[src/rtl/diff_restore_unit_if.sv]
// Stream interface for the difference-restore unit: b/diff in, a_out/err out.
interface diff_restore_unit_if;
    logic       in_valid;
    logic       in_ready;
    logic [7:0] b;
    logic [8:0] diff;
    logic       out_valid;
    logic       out_ready;
    logic [7:0] a_out;
    logic       err;

    // Upstream/downstream view: drives the sample in and the output ready.
    modport master (
        output in_valid,
        output b,
        output diff,
        output out_ready,
        input  in_ready,
        input  out_valid,
        input  a_out,
        input  err
    );

    // Unit view.
    modport slave (
        input  in_valid,
        input  b,
        input  diff,
        input  out_ready,
        output in_ready,
        output out_valid,
        output a_out,
        output err
    );
endinterface

[src/rtl/diff_restore_unit.sv]
// Rebuilds the minuend a = b + diff from a (b, diff) stream and flags diffs that no
// 8-bit minuend can produce. Two-stage valid/ready pipeline with saturating counters.
module diff_restore_unit #(
    parameter int unsigned CNT_W = 16
) (
    input  logic                  clk,
    input  logic                  rst_n,
    diff_restore_unit_if.slave    bus,
    input  logic                  clr,
    output logic [CNT_W-1:0]      sample_cnt,
    output logic [CNT_W-1:0]      err_cnt
);
    localparam logic [CNT_W-1:0] CntMax = {CNT_W{1'b1}};

    logic             en;
    logic             out_xfer;
    logic [8:0]       sum9;

    logic             s1_valid_q, s1_valid_d;
    logic [7:0]       s1_b_q, s1_b_d;
    logic [8:0]       s1_diff_q, s1_diff_d;

    logic             out_valid_q, out_valid_d;
    logic [7:0]       a_out_q, a_out_d;
    logic             err_q, err_d;

    logic [CNT_W-1:0] sample_cnt_q, sample_cnt_d;
    logic [CNT_W-1:0] err_cnt_q, err_cnt_d;

    // Whole pipeline advances together whenever the output slot is free or being taken.
    always_comb begin
        en       = ~out_valid_q | bus.out_ready;
        out_xfer = out_valid_q & bus.out_ready;
    end

    // Stage next-state: S1 captures the input, S2 adds and splits carry into err.
    always_comb begin
        s1_valid_d  = s1_valid_q;
        s1_b_d      = s1_b_q;
        s1_diff_d   = s1_diff_q;
        out_valid_d = out_valid_q;
        a_out_d     = a_out_q;
        err_d       = err_q;
        // Bit 8 set means b + diff lands outside 0..255, i.e. no 8-bit a exists.
        sum9        = {1'b0, s1_b_q} + s1_diff_q;
        if (en) begin
            s1_valid_d  = bus.in_valid;
            out_valid_d = s1_valid_q;
            if (bus.in_valid) begin
                s1_b_d    = bus.b;
                s1_diff_d = bus.diff;
            end
            if (s1_valid_q) begin
                a_out_d = sum9[7:0];
                err_d   = sum9[8];
            end
        end
    end

    // Counter next-state: clear beats a same-cycle transfer; both saturate.
    always_comb begin
        sample_cnt_d = sample_cnt_q;
        err_cnt_d    = err_cnt_q;
        if (clr) begin
            sample_cnt_d = '0;
            err_cnt_d    = '0;
        end else if (out_xfer) begin
            if (sample_cnt_q != CntMax) begin
                sample_cnt_d = sample_cnt_q + CNT_W'(1);
            end
            if (err_q && (err_cnt_q != CntMax)) begin
                err_cnt_d = err_cnt_q + CNT_W'(1);
            end
        end
    end

    // State registers; async reset drops everything in flight.
    always_ff @(posedge clk or negedge rst_n) begin
        if (!rst_n) begin
            s1_valid_q   <= 1'b0;
            s1_b_q       <= '0;
            s1_diff_q    <= '0;
            out_valid_q  <= 1'b0;
            a_out_q      <= '0;
            err_q        <= 1'b0;
            sample_cnt_q <= '0;
            err_cnt_q    <= '0;
        end else begin
            s1_valid_q   <= s1_valid_d;
            s1_b_q       <= s1_b_d;
            s1_diff_q    <= s1_diff_d;
            out_valid_q  <= out_valid_d;
            a_out_q      <= a_out_d;
            err_q        <= err_d;
            sample_cnt_q <= sample_cnt_d;
            err_cnt_q    <= err_cnt_d;
        end
    end

    assign bus.in_ready  = en;
    assign bus.out_valid = out_valid_q;
    assign bus.a_out     = a_out_q;
    assign bus.err       = err_q;
    assign sample_cnt    = sample_cnt_q;
    assign err_cnt       = err_cnt_q;
endmodule

[src/flat_wrapper.sv]
// flat-port wrapper written by rule: the top's interface ports become plain ports
module diff_restore_unit_flat 
#(
    parameter int unsigned CNT_W = 16
)
  (clk, rst_n, clr, sample_cnt, err_cnt, bus_in_valid, bus_b, bus_diff, bus_out_ready, bus_in_ready, bus_out_valid, bus_a_out, bus_err);
  diff_restore_unit_if bus_i ();
  input  logic clk;
  input  logic rst_n;
  input  logic clr;
  output logic [CNT_W-1:0] sample_cnt;
  output logic [CNT_W-1:0] err_cnt;
  input wire logic [$bits(bus_i.in_valid)-1:0] bus_in_valid;
  input wire logic [$bits(bus_i.b)-1:0] bus_b;
  input wire logic [$bits(bus_i.diff)-1:0] bus_diff;
  input wire logic [$bits(bus_i.out_ready)-1:0] bus_out_ready;
  output wire logic [$bits(bus_i.in_ready)-1:0] bus_in_ready;
  output wire logic [$bits(bus_i.out_valid)-1:0] bus_out_valid;
  output wire logic [$bits(bus_i.a_out)-1:0] bus_a_out;
  output wire logic [$bits(bus_i.err)-1:0] bus_err;
  assign bus_i.in_valid = bus_in_valid;
  assign bus_i.b = bus_b;
  assign bus_i.diff = bus_diff;
  assign bus_i.out_ready = bus_out_ready;
  assign bus_in_ready = bus_i.in_ready;
  assign bus_out_valid = bus_i.out_valid;
  assign bus_a_out = bus_i.a_out;
  assign bus_err = bus_i.err;
  diff_restore_unit #(.CNT_W(CNT_W)) u_core (.clk(clk), .rst_n(rst_n), .bus(bus_i), .clr(clr), .sample_cnt(sample_cnt), .err_cnt(err_cnt));
endmodule
[config.mk]
export PLATFORM = asap7
export DESIGN_NAME = diff_restore_unit_flat
export DESIGN_NICKNAME = d
export VERILOG_FILES = /design/src/rtl/diff_restore_unit_if.sv /design/src/rtl/diff_restore_unit.sv /design/src/flat_wrapper.sv
export SDC_FILE = /design/constraint.sdc
export NUM_CORES = 1
export LEC_CHECK = 0
export ABC_AREA = 1
export BUFFER_PORTS_ARGS = -buffer_cell BUFx2_ASAP7_75t_R
export CAP_MARGIN = 30
export CORE_MARGIN = 1.5
export CORE_UTILIZATION = 30
export CORNER = WC
export DETAILED_ROUTE_END_ITERATION = 8
export GPL_ROUTABILITY_DRIVEN = 0
export GPL_TIMING_DRIVEN = 1
export SETUP_SLACK_MARGIN = 2.0
export SLEW_MARGIN = 0
export SYNTH_ARGS = -nofsm -noshare
export SYNTH_HDL_FRONTEND = slang
export SYNTH_SLANG_ARGS = --single-unit
[constraint.sdc]
# times in ps, capacitances in fF
create_clock -name clk -period 572 [get_ports clk]
set_input_delay 57.2 -clock clk [delete_from_list [all_inputs] [get_ports clk]]
set_output_delay 57.2 -clock clk [all_outputs]
set_load 5 [all_outputs]
==> results of run 1 <==
[flip-flops by register name (all words and copies together), names as in the netlist]
register and count:
u_core.s1_valid_q 1, u_core.bus.a_out 8, u_core.bus.out_valid 1, u_core.s1_diff_q 9, u_core.err_cnt 16, u_core.sample_cnt 16, u_core.bus.err 1, u_core.s1_b_q 8
[metrics by stage]
stage	setup slack, ps	instance area, um^2	instances	hold WS [ps]
floorplan	133	60.1	498	29.0
global placement	94.7	66.6	654	86.9
detailed placement	86.7	66.6	654	88.2
CTS	83.1	68.9	677	6.08
global route	67.0	68.9	677	3.66
finish	84.2	68.9	677	7.52
[cells in the final DEF, fill, tap and decap left out, drive strengths merged, types with 19 or more instances in the layout]
cell type | netlist | routed
NOR2 | 63 | 63
AOI21 | 19 | 19
OAI21 | 33 | 33
DFFASRHQN | 60 | 60
BUF | 16 | 95
TIEHI | 1 | 60
NAND2 | 48 | 48
INV | 81 | 81
AO21 | 38 | 38
[layout make-up]
type | count | share of cell area [%]
well taps | 100 | 4.23
multi-input cells | 281 | 42.7
inverters | 81 | 5.29
clock buffers | 16 | 2.60
tie cells | 60 | 3.81
repair buffers | 79 | 8.40
flip-flops and latches | 60 | 33.0
[per-layer routing]
layer	vias up	share of wire [%]	global-route usage (%)
M4	40	6.9	1.72
M7	-	0	0
M6	0	0	0
M3	163	48	9.93
M5	0	3.0	1.64
M1	1572	-	-
M2	2152	42	11.4
[power breakdown]
group          internal (mW)  switching [mW]
clock network         0.0433          0.0350
logic                 0.0379          0.0620
registers             0.0859          0.0105
total                  0.167           0.108
[timing repair]
action	4_1_cts	5_1_grt
endpoints found under the hold margin	7	0
hold buffers	7	0
setup buffers	0	0
[how the worst min path moves through the flow]
stage                            startpoint  slack, ps              endpoint
after global routing            bus_diff[6]          4   u_core.s1_diff_q[6]
final                                 rst_n          8  u_core.sample_cnt[3]
after floorplan                       rst_n         29   u_core.bus.a_out[0]
after CTS                             rst_n          6  u_core.sample_cnt[1]
after detailed placement  u_core.err_cnt[2]         88     u_core.err_cnt[2]
after global placement    u_core.err_cnt[2]         87     u_core.err_cnt[2]
[kinds of logic after synthesis]
group                    after synthesis
AO/OA/AOI/OAI                        103
XOR/XNOR                              11
adder cells (fa/ha/maj)                2
buffers and inverters                 97
flip-flops                            60
other                                  1
AND/OR/NAND/NOR                      165
==> results.yml, run 1 <==
finish:
  final_nets: 596
  final_util_pct: 36.9
  drive_gt1_share_pct: 25.0
  n_antenna_cell: 0
  nFillCells: 944
  multi_input_area_um2: 29.4
  seq_area_um2: 22.7
  area_growth_pct: 19.8
synth:
  ys_ff_latch: 60
  syn_area_per_cell_um2: 0.131
  synth_most_common_cell: "INVx1"
  synth_common_cells: "INVx1 (74), DFFASRHQNx1 (60), NOR2x1 (57)"
  synth_area_leader_cell: "DFFASRHQNx1"
  synthTopCellsByArea: "DFFASRHQNx1 (40%), NOR2x1 (8.7%), NAND2x1 (7.0%)"
  synth_fa_ha_area_share_pct: 0.709
  synthCells: 439
  synth_ff_type: "DFFASRHQNx1"
  synthSimpleGateAreaFrac_pct: 27.9
  synth-async-reset-ratio_pct: 100
  synth_comb_area_leader: "simple AND/OR/NAND/NOR gates"
  synth_xor_area_share_pct: 3.07
  synth-compound-area-share_pct: 19.5
  netlist_area_um2: 57.5
  synth_cell_types: 28
  synth_seq_area_share_pct: 39.5
  ys.warnings.count: 1
  synth_top_area_share_pct: 39.5
route:
  m3_wirelength_um: 549
  post_drt_wl_per_cell_um: 1.67
  wl_m2_um: 471
  avgViaCountPerCell: 5.80
  ant_nets: 0
  wl_m4_um: 78
  drc: 0
  drt_iter0_markers: 50
  dr_total_vias: 3927
  routed_wl_um: 1130
  drt_pass1_iterations: 2
critical_path:
  cp_data_arrival_time_ps: 549
  crit_top_cell: "NOR2x2"
  crit_path_end_kind: "flip-flop"
  critPathMaxStageDelay_ps: 112
  critPathSlowestCell: "DFFASRHQNx1"
  startpoint: "u_core.err_cnt[0]"
  crit_type: "reg -> reg"
  crit_path_max_fanout: 9
  critPathBufInv: 1
  rr_worst_depth: 8
  r2r_setup_slack_ps: 84
  endpoint: "u_core.err_cnt[11]"
  path_cells: "NOR2x2 > NAND2x2 > NOR2x2 > AND2x4 > AOI21x1 > INVx1 > OA21x2 > NOR2x1"
  cp_data_required_time_ps: 634
  crit_family: "simple AND/OR/NAND/NOR gates"
  r2r-end: "u_core.err_cnt[11]"
  worstSetupPathDepth: 8
  cp-start-kind: "flip-flop"
  reg2reg_from: "u_core.err_cnt[0]"
grt:
  grt_usage_pct: 5.06
  grt_max_degree: 47
  grt_pass1_vias: 3853
  grt-ovfl-total: 0
  grt_pass1_wl_um: 1870
floorplan:
  io_pins: 65
  core_area_um2: 187
  num_rows: 50
  die-area_um2: 284
  die_h_um: 16.9
  initial_core_util_pct: 30.8
  fp.dieW_um: 16.9
clock_network:
  clock-sinks: 60
  tritoncts: "done"
  cts_buffer_depth: 2
  clock_latency_ps: 90
  clkTransAtPathRegs_ps: 32
  cts_buffers: 9
  ctsResizeCount: 0
  cts_root_buf: "BUFx4"
  ctsHtreeMaxLevel: 3
timing:
  setup_viol: 0
  rsz0062_at_grt: "false"
  finClkSkew_ps: 5.73
  min_period_over_period_pct: 85.3
  tightestPinTransition_ps: 223
  setup_tns_ps: 0
  fin_crit_ps: 488
  slew_headroom_pct: 30.2
  finalHoldViolCount: 0
  max_freq_ghz: 2.05
  slew_viol_final: 0
power:
  p_total_uw: 275
  ir_worst_vdd_v: 0.00105
  power_density_mw_per_mm2: 3990
  leakagePower_nw: 679
job:
  cap_violations: 0
run_status:
  outcome: "finished clean"
placement:
  io_buffers: 64
  place_hpwl_um: 892
worst_hold_path:
  hold_path.class: "in -> async"
(Power assumes the default switching activity.)
==> run 2, diff against run 1 <==
--- a/config.mk
+++ b/config.mk
@@ -14,6 +14,7 @@
 export DETAILED_ROUTE_END_ITERATION = 8
 export GPL_ROUTABILITY_DRIVEN = 0
 export GPL_TIMING_DRIVEN = 1
+export PLACE_DENSITY = 0.47
 export SETUP_SLACK_MARGIN = 2.0
 export SLEW_MARGIN = 0
 export SYNTH_ARGS = -nofsm -noshare
==> results.yml, run 2 (synthesis gave the netlist of run 1 again) <==
run_status:
  outcome: "finished clean"
route:
  dr_total_vias: 3900
  drc: 0
  routed_wl_um: 1170
  post_drt_wl_per_cell_um: 1.74
  drt_pass1_iterations: 2
  drt_iter0_markers: 89
  ant_nets: 0
  avgViaCountPerCell: 5.77
timing:
  tightestPinTransition_ps: 233
  finalHoldViolCount: 0
  whs_ps: 9.57
  max_freq_ghz: 2.05
  fin_crit_ps: 488
  min_period_over_period_pct: 85.4
  setup_viol: 0
  finClkSkew_ps: 5.57
  rsz0062_at_grt: "false"
  slew_viol_final: 0
  setup_tns_ps: 0
  slew_headroom_pct: 27.1
critical_path:
  crit_type: "reg -> reg"
  path_cells: "NOR2x2 > NAND2x2 > NOR2x2 > AND2x4 > AOI21x1 > INVx1 > OA21x2 > NOR2x1"
  cp-start-kind: "flip-flop"
  crit_path_end_kind: "flip-flop"
  reg2reg_from: "u_core.err_cnt[0]"
  startpoint: "u_core.err_cnt[0]"
  cp_data_arrival_time_ps: 550
  critPathMaxStageDelay_ps: 112
  cp_data_required_time_ps: 634
  crit_top_cell: "NOR2x2"
  crit_path_max_fanout: 10
  critPathSlowestCell: "DFFASRHQNx1"
clock_network:
  tritoncts: "done"
  cts_buffer_depth: 2
  postCtsSetupRepairBufs: 0
  clock-sinks: 60
  clock_latency_ps: 90
  clkTransAtPathRegs_ps: 31
  cts_buffers: 9
  ctsResizeCount: 0
  ctsHtreeMaxLevel: 3
  cts_root_buf: "BUFx4"
finish:
  final_common_cell: "BUFx2"
  final_nets: 596
  n_antenna_cell: 0
  nFillCells: 961
  drive_gt1_share_pct: 24.8
  final_util_pct: 36.8
  final_cell_mix: "BUFx2 (81), INVx1 (74), DFFASRHQNx1 (60), TIEHIx1 (60), NOR2x1 (57)"
  area_growth_pct: 19.4
power:
  cellInternalPower_uw: 161
  swShare_pct: 39.9
  pwr-share-comb_pct: 37.4
  clock_power_share_pct: 26.7
  ir_worst_vdd_v: 0.000986
  power_density_mw_per_mm2: 3910
  p_total_uw: 269
  leakagePower_nw: 674
  pwr-share-seq_pct: 35.9
  p_sw_uw: 107
floorplan:
  die-area_um2: 284
  initial_core_util_pct: 30.8
  fp.dieW_um: 16.9
  io_pins: 65
  num_rows: 50
  die_h_um: 16.9
  core_area_um2: 187
grt:
  grt_max_degree: 49
  grt-ovfl-total: 0
  grt_pass1_wl_um: 1900
  grt_use_m2_pct: 12.0
  grt_usage_pct: 5.27
  grtUsagem4_pct: 1.71
  use_m3_pct: 9.98
  grt_busiest_layer: "M2"
  grt_pass1_vias: 3856
worst_hold_path:
  hold_path.class: "in -> async"
job:
  cap_violations: 0
placement:
  io_buffers: 64
  place_hpwl_um: 909
run 2: cell type report:
cell class,count,area (um^2),share of cell area (%)
Multi-Input combinational cell,281,29.4,42.8
Sequential cell,60,22.7,33.1
Timing Repair Buffer,79,5.77,8.40
Inverter,81,3.65,5.30
Tap cell,100,2.92,4.24
Tie cell,60,2.62,3.82
Clock buffer,14,1.52,2.21
Clock inverter,1,0.0729,0.106
run 2: timing repair:
| action | 4_1_cts | 5_1_grt |
|---|---|---|
| hold buffers | 7 | 0 |
| endpoints found under the setup margin | 0 | 0 |
| hold endpoints to repair | 7 | 0 |
run 2: path summary, 6_finish.rpt:
check / to / slack, ps / cells after the start
max: u_core.err_cnt[11] / 84 / 8
min in group clk: u_core.s1_diff_q[1] / 15 / 3
max in group asynchronous: u_core.sample_cnt[8] / 410 / 2
min: u_core.bus.a_out[5] / 10 / 1
max reg2reg: u_core.err_cnt[11] / 84 / 8
min reg2reg: u_core.err_cnt[2] / 88 / 1
run 2: critical path: cells and delay by family (launching register included):
kind / cells / cell delay, ps
compound gates: 2 / 115
simple gates: 5 / 165
flops: 1 / 112
buf+inv: 1 / 66
run 2: metal layers:
layer,up-vias,share of wire [%],wire (um)
M1,1571,-,-
M5,0,4.4,52
M7,-,0,0
M2,2141,42,496
M3,140,47,550
M4,48,6.3,74
M6,0,0,0
run 2: power by group through the flow:
stage	Sequential, mW	Clock, mW	Combinational (mW)
after global routing	0.0974	0.0778	0.107
after CTS	0.0966	0.0743	0.102
final	0.0964	0.0717	0.101
after floorplan	0.0963	0	0.0842
after detailed placement	0.0984	0	0.101
after global placement	0.0983	0	0.101
run 2: stage by stage:
step	std cells	setup slack [ps]	area (um^2)
after detailed placement	654	84.4	66.6
after global routing	676	59.8	68.7
after global placement	654	89.9	66.6
final	676	83.5	68.7
after CTS	676	80.8	68.7
after floorplan	498	133	60.1
==> run 3, diff against run 2 <==
--- a/config.mk
+++ b/config.mk
@@ -14,7 +14,9 @@
 export DETAILED_ROUTE_END_ITERATION = 8
 export GPL_ROUTABILITY_DRIVEN = 0
 export GPL_TIMING_DRIVEN = 1
+export MAX_ROUTING_LAYER = M5
 export PLACE_DENSITY = 0.47
+export RECOVER_POWER = 25
 export SETUP_SLACK_MARGIN = 2.0
 export SLEW_MARGIN = 0
 export SYNTH_ARGS = -nofsm -noshare
==> results.yml, run 3 (synthesis gave the netlist of run 1 again) <==
floorplan:
  die-area_um2: 284
  num_rows: 50
  fp.dieW_um: 16.9
  io_pins: 65
  die_h_um: 16.9
  initial_core_util_pct: 30.8
  core_area_um2: 187
run_status:
  violations: "slew limit"
  outcome: "complete, but fails checks"
route:
  dr_total_vias: 3964
  drc: 0
  wl_m4_um: 66
  ant_nets: 0
  routed_wl_um: 1170
  wl_m2_um: 504
  drt_iter0_markers: 50
  post_drt_wl_per_cell_um: 1.74
  avgViaCountPerCell: 5.87
  drt_pass1_iterations: 4
  m3_wirelength_um: 548
power:
  power_density_mw_per_mm2: 3930
  ir_worst_vdd_v: 0.000917
  leakagePower_nw: 675
critical_path:
  crit_top_cell: "NOR2x2"
  critPathSlowestCell: "DFFASRHQNx1"
  path_cells: "NOR2x2 > NAND2x2 > NOR2x2 > AND2x4 > AOI21x1 > INVx1 > OA21x2 > NOR2x1"
  crit_type: "reg -> reg"
  cp_data_required_time_ps: 635
  reg2reg_from: "u_core.err_cnt[0]"
  crit_path_end_kind: "flip-flop"
  rr_worst_depth: 8
  crit_path_max_fanout: 10
  critPathMaxStageDelay_ps: 112
  cp-start-kind: "flip-flop"
  crit_family: "simple AND/OR/NAND/NOR gates"
  r2r-end: "u_core.err_cnt[11]"
  r2r_setup_slack_ps: 81
  critPathBufInv: 1
  cp_data_arrival_time_ps: 553
clock_network:
  tritoncts: "done"
  cts_buffer_depth: 2
  clkTransAtPathRegs_ps: 32
  postCtsSetupRepairBufs: 0
  clock_latency_ps: 89
  ctsHtreeMaxLevel: 3
  cts_buffers: 9
  cts_root_buf: "BUFx4"
  clock-sinks: 60
finish:
  final_common_cell: "BUFx2"
  final_util_pct: 36.8
  area_growth_pct: 19.5
  multi_input_area_um2: 29.4
  final_area_um2: 68.7
  n_antenna_cell: 0
  final_nets: 596
  nFillCells: 960
  drive_gt1_share_pct: 24.7
  final_cell_mix: "BUFx2 (80), INVx1 (74), DFFASRHQNx1 (60), TIEHIx1 (60), NOR2x1 (57)"
  seq_area_um2: 22.7
timing:
  slew_headroom_pct: -5.87
  setup_viol: 0
  finClkSkew_ps: 5.44
  finalHoldViolCount: 0
  rsz0062_at_grt: "false"
  max_freq_ghz: 2.04
  slew_viol_final: 49
  min_period_over_period_pct: 85.8
  tightestPinTransition_ps: 339
  setup_tns_ps: 0
  fin_crit_ps: 491
worst_hold_path:
  whs_endpoint: "u_core.s1_diff_q[1]"
  min_from: "bus_diff[1]"
  hold_path.class: "in -> reg"
  whs_path_depth: 3
grt:
  grt_use_m2_pct: 11.9
  grt-ovfl-total: 0
  grt_pass1_vias: 3900
  grt_busiest_layer: "M2"
  grtUsagem4_pct: 1.48
  grt_pass1_wl_um: 1890
  grt_max_degree: 49
  grt_usage_pct: 6.78
  use_m3_pct: 9.92
placement:
  place_hpwl_um: 902
  place_area_um2: 66.6
  io_buffers: 64
job:
  cap_violations: 0
==> run 3: cell types whose count changed in the layout (fill, tap and decap cells not counted), sizes merged <==
cell / previous run / this run
BUF: 93 / 92
==> run 3: stage by stage <==
stage	hold WS, ps	setup WS (ps)	power, mW	instances
detailed placement	89.4	80.5	0.199	654
finish	14.1	81.4	0.270	675
global placement	88.2	89.7	0.199	654
floorplan	29.0	133	0.181	498
CTS	8.51	77.9	0.275	675
global route	4.56	55.1	0.283	675
==> run 3: tightest hold or removal path, cell delays in order <==
cell,delay [ps]
BUFx2,23
AND3x1,23
AO21x1,26
==> run 3: where the power goes <==
| group | internal (mW) | switching [mW] | total (mW) |
|---|---|---|---|
| Combinational | 0.0378 | 0.0618 | 0.100 |
| Clock | 0.0388 | 0.0349 | 0.0738 |
| Sequential | 0.0859 | 0.0104 | 0.0964 |
| Total | 0.163 | 0.107 | 0.270 |
==> run 3: repair_timing <==
action,CTS,global route
hold buffers,7,0
hold endpoints to repair,7,0
resized for setup,0,0
==> run 3: cell type report <==
cell class              count  area share [%]
repair buffers             79            8.38
flip-flops and latches     60            33.1
well taps                 100            4.24
inverters                  81            5.30
tie cells                  60            3.82
clock buffers              13            2.25
multi-input cells         281            42.8
clock inverters             1           0.106
==> run 3: how the worst max path moves through the flow <==
stage,slack [ps],cells past startpoint,from,end
after floorplan,133,9,u_core.s1_b_q[0],u_core.bus.a_out[5]
after global placement,90,8,u_core.err_cnt[0],u_core.err_cnt[11]
after detailed placement,80,8,u_core.err_cnt[0],u_core.err_cnt[11]
after CTS,78,8,u_core.err_cnt[0],u_core.err_cnt[11]
after global routing,55,9,u_core.err_cnt[0],u_core.err_cnt[14]
final,81,8,u_core.err_cnt[0],u_core.err_cnt[11]
==> run 3: routing by layer <==
layer	share of wire, %	vias up
M1	-	1571
M2	43	2195
M3	47	146
M4	5.6	52
M5	4.6	0
M6	0	0
M7	0	-
